===== config.mk =====
export PLATFORM = ihp-sg13g2
export DESIGN_NAME = i2s_source_scheduler_flat
export DESIGN_NICKNAME = d
export VERILOG_FILES = /design/src/rtl/i2s_sched_pkg.sv /design/src/rtl/i2s_source_scheduler_if.sv /design/src/rtl/i2s_ws_tracker.sv /design/src/rtl/i2s_source_scheduler.sv /design/src/flat_wrapper.sv
export SDC_FILE = /design/constraint.sdc
export NUM_CORES = 1
export LEC_CHECK = 0
export ABC_CLOCK_PERIOD_IN_PS = 1300
export BUFFER_PORTS_ARGS = -buffer_cell sg13g2_buf_4
export CAP_MARGIN = 20
export CORE_AREA = 20 20 83 86
export CTS_CLUSTER_DIAMETER = 60
export DETAILED_ROUTE_END_ITERATION = 12
export DIE_AREA = 0 0 103 106
export PLACE_DENSITY = 0.66
export SLEW_MARGIN = 10
export SYNTH_ARGS = -nofsm -noshare
export SYNTH_HDL_FRONTEND = slang
export SYNTH_SLANG_ARGS = --single-unit

===== constraint.sdc =====
create_clock -name sck -period 1.3 [get_ports sck]
set_input_delay 0.065 -clock sck [delete_from_list [all_inputs] [get_ports sck]]
set_output_delay 0.065 -clock sck [all_outputs]
set_load 0.01 [all_outputs]

===== src/rtl/i2s_sched_pkg.sv =====
// Shared types and sizing helpers for the I2S source scheduler.
package i2s_sched_pkg;

    typedef enum logic [1:0] {
        SRC_MUTE = 2'b00,
        SRC_C1   = 2'b01,
        SRC_C2   = 2'b10,
        SRC_AUTO = 2'b11
    } src_t;

    typedef enum logic {
        SYNC = 1'b0,
        RUN  = 1'b1
    } state_t;

    // Counter must hold MAX_BITS+1 so an over-long word stays distinguishable.
    function automatic int unsigned cnt_w(input int unsigned max_bits);
        return $clog2(max_bits + 2);
    endfunction

endpackage


===== src/rtl/i2s_source_scheduler_if.sv =====
// Serial pins and status of the I2S source scheduler.
interface i2s_source_scheduler_if;

    logic       ws;
    logic       sd_c1;
    logic       sd_c2;
    logic [1:0] channel_sel;
    logic       sd_out;
    logic       wsd;
    logic       wsp;
    logic [1:0] active_src;
    logic       pending;
    logic       locked;
    logic       frame_err;

    modport master (
        output ws, sd_c1, sd_c2, channel_sel,
        input  sd_out, wsd, wsp, active_src, pending, locked, frame_err
    );

    modport slave (
        input  ws, sd_c1, sd_c2, channel_sel,
        output sd_out, wsd, wsp, active_src, pending, locked, frame_err
    );

endinterface


===== src/rtl/i2s_ws_tracker.sv =====
// Word-select tracker: delayed ws, word-edge pulse, frame start and
// saturating bit counter used to flag illegal word lengths.
module i2s_ws_tracker
    import i2s_sched_pkg::*;
#(
    parameter int unsigned MAX_BITS = 32,
    parameter int unsigned MIN_BITS = 8
) (
    input  logic sck,
    input  logic rst,
    input  logic ws,
    output logic wsd,
    output logic wsp,
    output logic frame_start_c,
    output logic len_bad_c
);

    localparam int unsigned      CNT_W   = cnt_w(MAX_BITS);
    localparam logic [CNT_W-1:0] CNT_SAT = CNT_W'(MAX_BITS + 1);
    localparam logic [CNT_W-1:0] CNT_MIN = CNT_W'(MIN_BITS);
    localparam logic [CNT_W-1:0] CNT_MAX = CNT_W'(MAX_BITS);

    logic [CNT_W-1:0] bit_cnt;

    assign wsp           = ws ^ wsd;
    assign frame_start_c = ~ws & wsd;
    // At a word edge bit_cnt still holds the length of the word just ended.
    assign len_bad_c     = wsp & ((bit_cnt < CNT_MIN) | (bit_cnt > CNT_MAX));

    always_ff @(posedge sck or posedge rst) begin
        if (rst) begin
            wsd     <= 1'b0;
            bit_cnt <= '0;
        end else begin
            wsd <= ws;
            if (wsp) begin
                bit_cnt <= CNT_W'(1);
            end else if (bit_cnt != CNT_SAT) begin
                bit_cnt <= bit_cnt + CNT_W'(1);
            end
        end
    end

endmodule


===== src/rtl/i2s_source_scheduler.sv =====
// Frame-synchronous scheduler sharing one I2S serial output between two
// sources; source changes only take effect at a left-word boundary.
module i2s_source_scheduler
    import i2s_sched_pkg::*;
#(
    parameter int unsigned MAX_BITS    = 32,
    parameter int unsigned MIN_BITS    = 8,
    parameter int unsigned AUTO_FRAMES = 4
) (
    input  logic                        sck,
    input  logic                        rst,
    i2s_source_scheduler_if.slave       bus
);

    localparam int unsigned       FCNT_W    = (AUTO_FRAMES > 1) ? $clog2(AUTO_FRAMES) : 1;
    localparam logic [FCNT_W-1:0] FCNT_LAST = FCNT_W'(AUTO_FRAMES - 1);

    state_t            state;
    src_t              sel_q;
    src_t              applied_mode;
    src_t              active_q;
    logic [FCNT_W-1:0] frame_cnt;
    logic              sd_out;
    logic              pending;
    logic              frame_err;

    logic wsd;
    logic wsp;
    logic frame_start_c;
    logic len_bad_c;
    logic err_c;
    logic apply_c;
    src_t sel_in_c;

    i2s_ws_tracker #(
        .MAX_BITS (MAX_BITS),
        .MIN_BITS (MIN_BITS)
    ) u_trk (
        .sck           (sck),
        .rst           (rst),
        .ws            (bus.ws),
        .wsd           (wsd),
        .wsp           (wsp),
        .frame_start_c (frame_start_c),
        .len_bad_c     (len_bad_c)
    );

    // A length error outranks a coincident frame start.
    assign err_c    = (state == RUN) & len_bad_c;
    assign apply_c  = frame_start_c & ~err_c;
    assign sel_in_c = src_t'(bus.channel_sel);

    always_ff @(posedge sck or posedge rst) begin
        if (rst) begin
            state        <= SYNC;
            sel_q        <= SRC_MUTE;
            applied_mode <= SRC_MUTE;
            active_q     <= SRC_MUTE;
            frame_cnt    <= '0;
            sd_out       <= 1'b0;
            pending      <= 1'b0;
            frame_err    <= 1'b0;
        end else begin
            sel_q     <= sel_in_c;
            frame_err <= err_c;
            pending   <= (sel_in_c != (apply_c ? sel_q : applied_mode));

            // Mux uses the pre-update source so the previous right LSB is not torn.
            case (active_q)
                SRC_C1:  sd_out <= bus.sd_c1;
                SRC_C2:  sd_out <= bus.sd_c2;
                default: sd_out <= 1'b0;
            endcase

            if (err_c) begin
                state     <= SYNC;
                active_q  <= SRC_MUTE;
                frame_cnt <= '0;
            end else if (frame_start_c) begin
                state        <= RUN;
                applied_mode <= sel_q;
                if (sel_q != SRC_AUTO) begin
                    active_q  <= sel_q;
                    frame_cnt <= '0;
                end else if (state == SYNC || applied_mode != SRC_AUTO) begin
                    active_q  <= SRC_C1;
                    frame_cnt <= '0;
                end else if (frame_cnt == FCNT_LAST) begin
                    frame_cnt <= '0;
                    active_q  <= (active_q == SRC_C1) ? SRC_C2 : SRC_C1;
                end else begin
                    frame_cnt <= frame_cnt + FCNT_W'(1);
                end
            end
        end
    end

    assign bus.sd_out     = sd_out;
    assign bus.wsd        = wsd;
    assign bus.wsp        = wsp;
    assign bus.active_src = active_q;
    assign bus.pending    = pending;
    assign bus.locked     = (state == RUN);
    assign bus.frame_err  = frame_err;

endmodule

===== src/flat_wrapper.sv =====
// flat-port wrapper written by rule: the top's interface ports become plain ports
module i2s_source_scheduler_flat import i2s_sched_pkg::*;
#(
    parameter int unsigned MAX_BITS    = 32,
    parameter int unsigned MIN_BITS    = 8,
    parameter int unsigned AUTO_FRAMES = 4
)
  (sck, rst, bus_ws, bus_sd_c1, bus_sd_c2, bus_channel_sel, bus_sd_out, bus_wsd, bus_wsp, bus_active_src, bus_pending, bus_locked, bus_frame_err);
  i2s_source_scheduler_if bus_i ();
  input  logic sck;
  input  logic rst;
  input wire logic [$bits(bus_i.ws)-1:0] bus_ws;
  input wire logic [$bits(bus_i.sd_c1)-1:0] bus_sd_c1;
  input wire logic [$bits(bus_i.sd_c2)-1:0] bus_sd_c2;
  input wire logic [$bits(bus_i.channel_sel)-1:0] bus_channel_sel;
  output wire logic [$bits(bus_i.sd_out)-1:0] bus_sd_out;
  output wire logic [$bits(bus_i.wsd)-1:0] bus_wsd;
  output wire logic [$bits(bus_i.wsp)-1:0] bus_wsp;
  output wire logic [$bits(bus_i.active_src)-1:0] bus_active_src;
  output wire logic [$bits(bus_i.pending)-1:0] bus_pending;
  output wire logic [$bits(bus_i.locked)-1:0] bus_locked;
  output wire logic [$bits(bus_i.frame_err)-1:0] bus_frame_err;
  assign bus_i.ws = bus_ws;
  assign bus_i.sd_c1 = bus_sd_c1;
  assign bus_i.sd_c2 = bus_sd_c2;
  assign bus_i.channel_sel = bus_channel_sel;
  assign bus_sd_out = bus_i.sd_out;
  assign bus_wsd = bus_i.wsd;
  assign bus_wsp = bus_i.wsp;
  assign bus_active_src = bus_i.active_src;
  assign bus_pending = bus_i.pending;
  assign bus_locked = bus_i.locked;
  assign bus_frame_err = bus_i.frame_err;
  i2s_source_scheduler #(.MAX_BITS(MAX_BITS), .MIN_BITS(MIN_BITS), .AUTO_FRAMES(AUTO_FRAMES)) u_core (.sck(sck), .rst(rst), .bus(bus_i));
endmodule

==> flow_summary.yaml, run 1 <==
run_status:
  outcome: "complete, no violations"
timing:
  worst_slack_ns: 0.1188
  tns_ns: 0
  fmax_mhz: 846.6
  worst-slew-pin-transition_ns: 0.2257
  maxSlewViolCount: 0
  min_period_ns: 1.181
  drv_fanout: 0
  skew_ns: 0.005017
  slew_headroom: 0.9100
  setup_viol: 0
  grt_setup_unrepaired: "false"
  hold_viol: 0
  period_share: 0.9086
cells_and_area:
  n_antenna_cell: 0
  final_area_sq_mm: 0.002030
  fillers: 200
  fin_cells: 127
  multi_input_area_sq_um: 736.6
  nets: 135
  final_common_cell: "dfrbpq_1"
  syn_to_final_growth_pct: 16.93
  mostFrequentLayoutCells: "dfrbpq_1, buf_4, nor2_1"
  seq_area_sq_um: 930.8
  layout-drive-gt1-share: 0.1890
worst_setup_path:
  end_kind: "flop"
  startpoint_type: "primary input"
  worstReg2RegStart: "u_core.bus.locked$_DFFE_PP0P_"
  cp_max_fo: 7
  r2r-end: "u_core.bus.active_src[1]$_DFFE_PP0P_"
  ff2ff_path_depth: 5
  rrSetupSlack_ns: 0.14
  crit_start: "bus_ws"
  arrival_ns: 1.26
  crit_required_ns: 1.38
  worst-setup-path-type: "primary input to flop"
clock_tree:
  cts_buffer_depth: 2
  cts_inserted_buffers: 5
  cts_root_buf: "buf_2"
  cts_tree: "built"
  clock-sinks: 19
  clk_latency_ns: 0.19
  ctsHoldBuffers: 3
  clkTransAtPathRegs_ns: 0.05
  cts_resized: 0
  post-cts-setup-buffer-count: 0
  h-tree-depth: 2
routing:
  first_pass_iters: 4
  post_drt_wl_per_cell_microns: 21.11
  drc: 0
  drt-total-wl_microns: 2681
  dr_wl_metal3_microns: 1209
  ant_nets: 0
  metal2Wirelength_microns: 1440
  wl_metal4_microns: 31
  drtIter0Drc: 33
  via_count: 751
  viasPerCell: 5.913
global_route:
  grt.overflow.total: 0
  antenna_found_initial: 0
  first_global_vias: 742
  grt_pass1_wl_microns: 4399
  grt_max_degree: 9
  grt_use_total: 0.03757
place:
  io_buffers: 14
  pre_cts_ws_ns: 0.1715
  globalplace.congestion: 0.4737
  dp_hpwl_microns: 2029
  postPlaceCellArea_sq_mm: 0.001931
  dp_cells: 118
logic_synthesis:
  yosysSeqAreaShare: 0.5361
  syn_nets: 110
  netlist_instances: 103
  syn_area_sq_mm: 0.001736
  synth_cell_types: 28
  synth_ff_type: "dfrbpq_1"
  syn_area_per_cell_sq_um: 16.86
  yosysWarningCount: 1
  synth-seq-cells: 19
floorplanning:
  rows: 16
  ios: 15
  die-width_microns: 103
  core_sq_mm: 0.003774
  fp.dieH_microns: 106
  dieArea_sq_mm: 0.01092
  initial_core_util: 0.4601
  taps: 0
worst_hold_path:
  whs_endpoint: "u_core.bus.sd_out$_DFF_PP0_"
  hold_depth: 3
  hp-start: "bus_sd_c2"
  worstHoldPathType: "primary input to flop"
power_and_ir_drop:
  clockPowerShare: 0.144
  swShare: 0.2055
  seqPwrFrac: 0.675
  p_leak_uw: 0.1228
  pwr-share-comb: 0.181
  pwr_density_cell_mw_per_mm2: 694.7
  p_int_uw: 1120
  peakVddDrop_mv: 6.411
  netSwitchingPower_uw: 289.9
flow_run:
  maxCapViolations: 0
-- worst max-delay path, stage by stage --
cell and delay, ns:
dlygate4sd3_1 0.35, buf_4 0.09, nor2b_1 0.13, nor2_1 0.08, inv_2 0.08, and3_1 0.20, a21o_2 0.12, mux2_1 0.15
-- routing by layer --
| metal | GRT usage | up-vias | share of wire |
|---|---|---|---|
| Metal5 | 0 | - | 0 |
| Metal4 | 0 | 0 | 0.012 |
| Metal3 | 0.05727 | 8 | 0.45 |
| Metal2 | 0.09931 | 332 | 0.54 |
| Metal1 | - | 411 | - |
-- registers in the layout, indices dropped and copies added, names as in the netlist --
signal                 flops
u_core.applied_mode        2
u_core.bus.active_src      2
u_core.bus.frame_err       1
u_core.bus.locked          1
u_core.bus.pending         1
u_core.bus.sd_out          1
u_core.frame_cnt           2
u_core.sel_q               2
u_core.u_trk.bit_cnt       6
u_core.u_trk.wsd           1
-- layout make-up --
| type | count | share of cell area |
|---|---|---|
| clock inverter | 1 | 0.002681 |
| clock buffer | 5 | 0.02234 |
| timing repair buffer | 19 | 0.1314 |
| multi-input combinational | 75 | 0.3628 |
| inverter | 8 | 0.02234 |
| sequential | 19 | 0.4584 |
-- cell families after synthesis --
family / share of synthesized area
simple gates: 0.2539
compound gates: 0.1160
flops: 0.5361
buf+inv: 0.03971
xor+xnor: 0.03344
mux: 0.02090
-- synth_stat cells, types with 2 or more instances --
cell | number | area [sq um]
dfrbpq_1 | 19 | 930.8
nor2_1 | 12 | 87.09
o21ai_1 | 11 | 99.79
nand2_1 | 8 | 58.06
a21oi_1 | 7 | 63.50
inv_1 | 7 | 38.10
nand3_1 | 4 | 36.29
and2_1 | 3 | 27.22
nand2b_1 | 3 | 27.22
nand4_1 | 3 | 32.66
or2_1 | 3 | 27.22
and3_1 | 2 | 25.40
mux2_1 | 2 | 36.29
nand3b_1 | 2 | 25.40
or3_1 | 2 | 25.40
xnor2_1 | 2 | 29.03
xor2_1 | 2 | 29.03
-- power groups by stage --
stage | logic (uW) | registers, uW | clock network [uW]
3_3_place_gp | 252 | 963 | 0
3_5_place_dp | 251 | 966 | 0
2_1_floorplan | 154 | 961 | 0
4_1_cts | 259 | 952 | 214
6_report | 255 | 952 | 203
5_1_grt | 285 | 957 | 232
-- worst max-delay path by stage --
| stage | end | cells after the start | slack (ns) |
|---|---|---|---|
| after global routing | u_core.bus.active_src[1]$_DFFE_PP0P_ | 5 | 0.06 |
| after CTS | u_core.bus.active_src[1]$_DFFE_PP0P_ | 8 | 0.13 |
| after global placement | u_core.bus.active_src[1]$_DFFE_PP0P_ | 6 | 0.22 |
| after floorplan | u_core.bus.active_src[0]$_DFFE_PP0P_ | 7 | 0.23 |
| after detailed placement | u_core.bus.active_src[0]$_DFFE_PP0P_ | 5 | 0.17 |
| final | u_core.bus.active_src[1]$_DFFE_PP0P_ | 8 | 0.12 |
-- per-stage QoR --
| step | hold slack [ns] | total power, uW | utilization |
|---|---|---|---|
| after floorplan | 0.09723 | 1116 | - |
| after CTS | 0.03793 | 1425 | 0.5380 |
| after global routing | 0.04309 | 1475 | 0.5380 |
| after detailed placement | 0.1600 | 1217 | 0.5115 |
| final | 0.04817 | 1410 | 0.5380 |
| after global placement | 0.1605 | 1215 | 0.5115 |
No activity file was read; power rests on OpenSTA's default activity.
==> run 2, diff against run 1 <==
--- a/config.mk
+++ b/config.mk
@@ -12,8 +12,8 @@
 export CTS_CLUSTER_DIAMETER = 60
 export DETAILED_ROUTE_END_ITERATION = 12
 export DIE_AREA = 0 0 103 106
-export PLACE_DENSITY = 0.66
 export SLEW_MARGIN = 10
 export SYNTH_ARGS = -nofsm -noshare
 export SYNTH_HDL_FRONTEND = slang
+export SYNTH_HIERARCHICAL = 1
 export SYNTH_SLANG_ARGS = --single-unit
==> flow_summary.yaml, run 2 <==
place:
  dp_hpwl_microns: 1909
  io_buffers: 14
  globalplace.congestion: 0.5016
clock_tree:
  cts_tree: "built"
  clk_latency_ns: 0.20
  clock-sinks: 19
  cts_root_buf: "buf_2"
  h-tree-depth: 2
  clkTransAtPathRegs_ns: 0.05
  cts_buffer_depth: 2
  cts_inserted_buffers: 5
cells_and_area:
  largest_reg_flops: 6
  final_common_cell: "dfrbpq_1"
  layout-drive-gt1-share: 0.2000
  mostFrequentLayoutCells: "dfrbpq_1, buf_4, nor2b_1"
  syn_to_final_growth_pct: 20.00
  largest_register: "u_core/u_trk/bit_cnt"
  n_antenna_cell: 0
  nets: 128
worst_setup_path:
  end_kind: "flop"
  cp_cell_sequence: "dlygate4sd3_1 -> buf_4 -> xnor2_1 -> a221oi_1 -> buf_2 -> nand2b_1 -> nor2_2 -> a21oi_2 -> mux2_1"
  startpoint_type: "primary input"
  path_delay_family: "buffers and inverters"
  slowest_stage: "dlygate4sd3_1"
  cp_max_fo: 4
  path_buf_inv: 3
  worst-setup-path-type: "primary input to flop"
  crit_required_ns: 1.38
  arrival_ns: 1.27
  max_stage_delay_ns: 0.36
logic_synthesis:
  netlist_instances: 93
  synth_top_area_frac: 0.5576
  synth.most_common_cell: "dfrbpq_1"
  synth_cell_types: 24
  synth_top_area_cell: "dfrbpq_1"
  synth_area_leaders: "dfrbpq_1, mux2_1, nor2b_1, o21ai_1, nand2b_1"
  syn_area_per_cell_sq_um: 17.95
  syn_area_sq_mm: 0.001669
  yosysWarningCount: 5
  synth_ff_type: "dfrbpq_1"
  synth_commonest_cells: "dfrbpq_1, nor2b_1, o21ai_1"
  syn_nets: 100
  synth-seq-cells: 19
  yosysSeqAreaShare: 0.5576
global_route:
  grt_max_degree: 9
  grt_pass1_wl_microns: 4024
  grtUsagemetal4: 0
  grt.metal2_usage: 0.08598
  first_global_vias: 691
  antenna_found_initial: 0
  grt.busiest_layer: "Metal2"
  grt_use_total: 0.03487
  grt.overflow.total: 0
  grt_use_metal3: 0.05760
timing:
  worst-slew-pin-transition_ns: 0.2468
  fmax_mhz: 839.1
  hold_ws_ns: 0.02795
  setup_viol: 0
  skew_ns: 0.01194
  drv_fanout: 0
  tns_ns: 0
  grt_setup_unrepaired: "false"
  hold_viol: 0
  slew_headroom: 0.9016
  period_share: 0.9167
  maxSlewViolCount: 0
  min_period_ns: 1.192
power_and_ir_drop:
  pwr_density_cell_mw_per_mm2: 673.7
  peakVddDrop_mv: 2.521
  p_leak_uw: 0.1226
  finalPower_uw: 1350
floorplanning:
  taps: 0
  rows: 16
  dieArea_sq_mm: 0.01092
  core_sq_mm: 0.003774
  fp.dieH_microns: 106
  ios: 15
  initial_core_util: 0.4423
  die-width_microns: 103
routing:
  first_pass_iters: 4
  viasPerCell: 5.692
  drt-total-wl_microns: 2525
  post_drt_wl_per_cell_microns: 21.04
  drtIter0Drc: 17
  ant_nets: 0
  drc: 0
  via_count: 683
flow_run:
  maxCapViolations: 0
worst_hold_path:
  worstHoldPathType: "primary input to flop"
run_status:
  outcome: "complete, no violations"
[run 2: cell types whose count changed after synthesis, sizes merged, moves of 3 or more]
cell	before	now
nor2b	2	10
and2	4	1
mux2	2	5
nand2b	3	7
nor2	12	4
a21oi	7	4
[run 2: cells by family (layout without fill, tap and decap cells)]
group / Yosys count / in the layout / share of synthesized area
mux: 5 / 5 / 0.05435
flops: 19 / 19 / 0.5576
xor+xnor: 4 / 4 / 0.03478
simple gates: 43 / 43 / 0.2370
compound gates: 15 / 15 / 0.09348
buf+inv: 7 / 34 / 0.02283
[run 2: per-layer routing]
| metal | wire, microns | vias to the layer above | part of all wire |
|---|---|---|---|
| Metal3 | 1120 | 11 | 0.44 |
| Metal5 | 0 | - | 0 |
| Metal4 | 31 | 0 | 0.012 |
| Metal1 | - | 383 | - |
| Metal2 | 1373 | 289 | 0.54 |
[run 2: final timing paths]
path                                                           from                                    to  slack (ns)  depth (start not counted)
min in group asynchronous                                       rst             u_core/sel_q[1]$_DFF_PP0_        0.18                          2
worst min-delay path                                      bus_sd_c1           u_core/bus.sd_out$_DFF_PP0_        0.03                          3
worst max register to register  u_core/u_trk/bit_cnt[5]$_DFFE_PP0P_          u_core/bus.pending$_DFF_PP0_        0.13                          9
max in group asynchronous                                       rst           u_core/bus.sd_out$_DFF_PP0_        0.83                          3
worst min register to register      u_core/frame_cnt[1]$_DFFE_PP0P_       u_core/frame_cnt[1]$_DFFE_PP0P_        0.32                          2
worst max-delay path                                         bus_ws  u_core/bus.active_src[0]$_DFFE_PP0P_        0.11                          9
[run 2: timing repair]
action / 4_1_cts / 5_1_grt
setup endpoints to repair: 0 / 3
hold buffers: 3 / 0
endpoints found under the hold margin: 3 / 0
setup buffers: 0 / 1
gates resized for setup: 0 / 0
[run 2: report_power, final]
group | total (uW) | switching, uW | internal [uW]
Sequential | 924 | 46.4 | 877
Clock | 208 | 129 | 78.9
Combinational | 218 | 85.0 | 133
Total | 1350 | 260 | 1090
[run 2: final cells by class]
| class | count | area, sq um |
|---|---|---|
| fill | 206 | 1771 |
| sequential | 19 | 930.8 |
| multi-input combinational | 67 | 700.4 |
| timing repair buffer | 21 | 283.0 |
| clock buffer | 5 | 45.36 |
| inverter | 7 | 38.10 |
| clock inverter | 1 | 5.443 |
[run 2: metrics by stage]
stage            util  area (sq um)  worst slack [ns]  cells
5_1_grt        0.5308          2003           0.02647    120
2_1_floorplan       -          1669            0.1656     93
6_report       0.5308          2003            0.1082    120
3_5_place_dp   0.5019          1894            0.1079    110
3_3_place_gp   0.5019          1894            0.1329    110
4_1_cts        0.5284          1994           0.06556    119
[run 2: worst min-delay path: stages]
cell,delay [ns]
buf_4,0.06
nand2_1,0.03
o21ai_1,0.04
==> run 3, diff against run 2 <==
--- a/config.mk
+++ b/config.mk
@@ -12,8 +12,9 @@
 export CTS_CLUSTER_DIAMETER = 60
 export DETAILED_ROUTE_END_ITERATION = 12
 export DIE_AREA = 0 0 103 106
+export GPL_TIMING_DRIVEN = 0
+export PLACE_DENSITY = 0.66
 export SLEW_MARGIN = 10
 export SYNTH_ARGS = -nofsm -noshare
 export SYNTH_HDL_FRONTEND = slang
-export SYNTH_HIERARCHICAL = 1
 export SYNTH_SLANG_ARGS = --single-unit
==> flow_summary.yaml, run 3 (synthesis gave the netlist of run 1 again) <==
run_status:
  outcome: "complete, no violations"
power_and_ir_drop:
  clockPowerShare: 0.142
  netSwitchingPower_uw: 290.1
  peakVddDrop_mv: 4.233
  finalPower_uw: 1418
  seqPwrFrac: 0.672
  p_leak_uw: 0.1217
  p_int_uw: 1128
  pwr_density_cell_mw_per_mm2: 688.0
  swShare: 0.2046
  pwr-share-comb: 0.186
cells_and_area:
  nets: 137
  largest_reg_flops: 6
  syn_to_final_growth_pct: 18.70
  mostFrequentLayoutCells: "dfrbpq_1, buf_4, nor2_1"
  layout-drive-gt1-share: 0.1938
  largest_register: "u_core.u_trk.bit_cnt"
  final_common_cell: "dfrbpq_1"
  n_antenna_cell: 0
timing:
  setup_viol: 0
  slew_headroom: 0.9081
  period_share: 0.9134
  min_period_ns: 1.187
  hold_viol: 0
  tns_ns: 0
  fmax_mhz: 842.2
  skew_ns: 0.008322
  maxSlewViolCount: 0
  grt_setup_unrepaired: "false"
  worst-slew-pin-transition_ns: 0.2303
  drv_fanout: 0
global_route:
  first_global_vias: 809
  antenna_found_initial: 0
  grt_pass1_wl_microns: 4449
  grt_max_degree: 9
  grt.overflow.total: 0
  grt_use_total: 0.03834
routing:
  ant_nets: 0
  drt-total-wl_microns: 2629
  post_drt_wl_per_cell_microns: 20.38
  drc: 0
  first_pass_iters: 4
  drtIter0Drc: 66
  viasPerCell: 5.953
  via_count: 768
clock_tree:
  cts_root_buf: "buf_2"
  cts_inserted_buffers: 5
  cts_tree: "built"
  h-tree-depth: 2
  post-cts-setup-buffer-count: 0
  clock-sinks: 19
  clk_latency_ns: 0.19
  cts_buffer_depth: 2
  clkTransAtPathRegs_ns: 0.05
worst_setup_path:
  cp_cell_sequence: "dlygate4sd3_1 -> buf_4 -> nor2b_1 -> nor2_1 -> inv_2 -> and3_1 -> buf_8 -> a21o_2 -> mux2_1"
  slowest_stage: "dlygate4sd3_1"
  worst-setup-path-type: "primary input to flop"
  r2r-end: "u_core.bus.active_src[0]$_DFFE_PP0P_"
  rrSetupSlack_ns: 0.14
  ff2ff_path_depth: 5
  max_stage_delay_ns: 0.36
  worstReg2RegStart: "u_core.bus.locked$_DFFE_PP0P_"
  crit_required_ns: 1.37
  cp_max_fo: 7
  startpoint_type: "primary input"
  arrival_ns: 1.26
  end_kind: "flop"
floorplanning:
  die-width_microns: 103
  initial_core_util: 0.4601
  taps: 0
  core_sq_mm: 0.003774
  fp.dieH_microns: 106
  dieArea_sq_mm: 0.01092
  ios: 15
  rows: 16
worst_hold_path:
  hp-start: "bus_sd_c2"
  hold_depth: 3
  whs_endpoint: "u_core.bus.sd_out$_DFF_PP0_"
  worstHoldPathType: "primary input to flop"
place:
  dp_hpwl_microns: 2009
  globalplace.congestion: 0.4801
  io_buffers: 14
flow_run:
  maxCapViolations: 0
[run 3: cell types whose count changed in the layout (fill, tap and decap cells not counted), sizes merged, moves of 2 or more]
cell / change
and2: +3
o21ai: +2
a21oi: +3
nand2b: -4
nor2: +8
nand3: +2
or2: +2
mux2: -3
nor2b: -8
[run 3: final cells by class]
class                           instances  area, sq um
Timing Repair Buffer                   20        274.0
Sequential cell                        19        930.8
Fill cell                             202         1713
Clock inverter                          1        5.443
Clock buffer                            5        45.36
Multi-Input combinational cell         75        736.6
Inverter                                8        45.36
Buffer                                  1        23.59
[run 3: worst max-delay path: cells and delay by family]
family,cells,cell delay [ns]
multiplexers,1,0.13
AO/OA/AOI/OAI,1,0.14
buffers and inverters,4,0.62
AND/OR/NAND/NOR,3,0.30
[run 3: per-layer routing]
layer	routed length, microns	GRT usage	vias to the layer above
Metal4	29	0	2
Metal2	1443	0.09931	336
Metal5	7	0	-
Metal3	1148	0.05991	13
Metal1	-	-	417
[run 3: worst max path at each step]
| stage | from | to | slack, ns | cells after the start |
|---|---|---|---|---|
| floorplan | u_core.u_trk.wsd$_DFF_PP0_ | u_core.bus.active_src[0]$_DFFE_PP0P_ | 0.23 | 7 |
| global placement | u_core.bus.locked$_DFFE_PP0P_ | u_core.bus.active_src[0]$_DFFE_PP0P_ | 0.16 | 5 |
| detailed placement | u_core.bus.locked$_DFFE_PP0P_ | u_core.bus.active_src[0]$_DFFE_PP0P_ | 0.17 | 5 |
| CTS | bus_ws | u_core.bus.active_src[0]$_DFFE_PP0P_ | 0.12 | 9 |
| global route | bus_ws | u_core.bus.active_src[0]$_DFFE_PP0P_ | 0.06 | 9 |
| finish | bus_ws | u_core.bus.active_src[0]$_DFFE_PP0P_ | 0.11 | 9 |
[run 3: metrics by stage]
stage	hold WS, ns	cells	instance area, sq um	worst slack [ns]	utilization
global route	0.03995	129	2061	0.06120	0.5462
CTS	0.04895	129	2061	0.1192	0.5462
detailed placement	0.1608	120	1961	0.1696	0.5197
finish	0.05724	129	2061	0.1126	0.5462
floorplan	0.09723	103	1736	0.2342	-
global placement	0.1605	117	1940	0.1553	0.5139
[run 3: power groups by stage]
| stage | logic (uW) | clock network [uW] | registers (uW) |
|---|---|---|---|
| 2_1_floorplan | 154 | 0 | 961 |
| 3_3_place_gp | 256 | 0 | 963 |
| 4_1_cts | 268 | 209 | 953 |
| 3_5_place_dp | 261 | 0 | 965 |
| 5_1_grt | 292 | 231 | 961 |
| 6_report | 264 | 201 | 953 |
[run 3: what timing repair did]
action,in CTS,in global routing
gates resized for setup,0,0
hold buffers,3,0
hold endpoints to repair,3,0
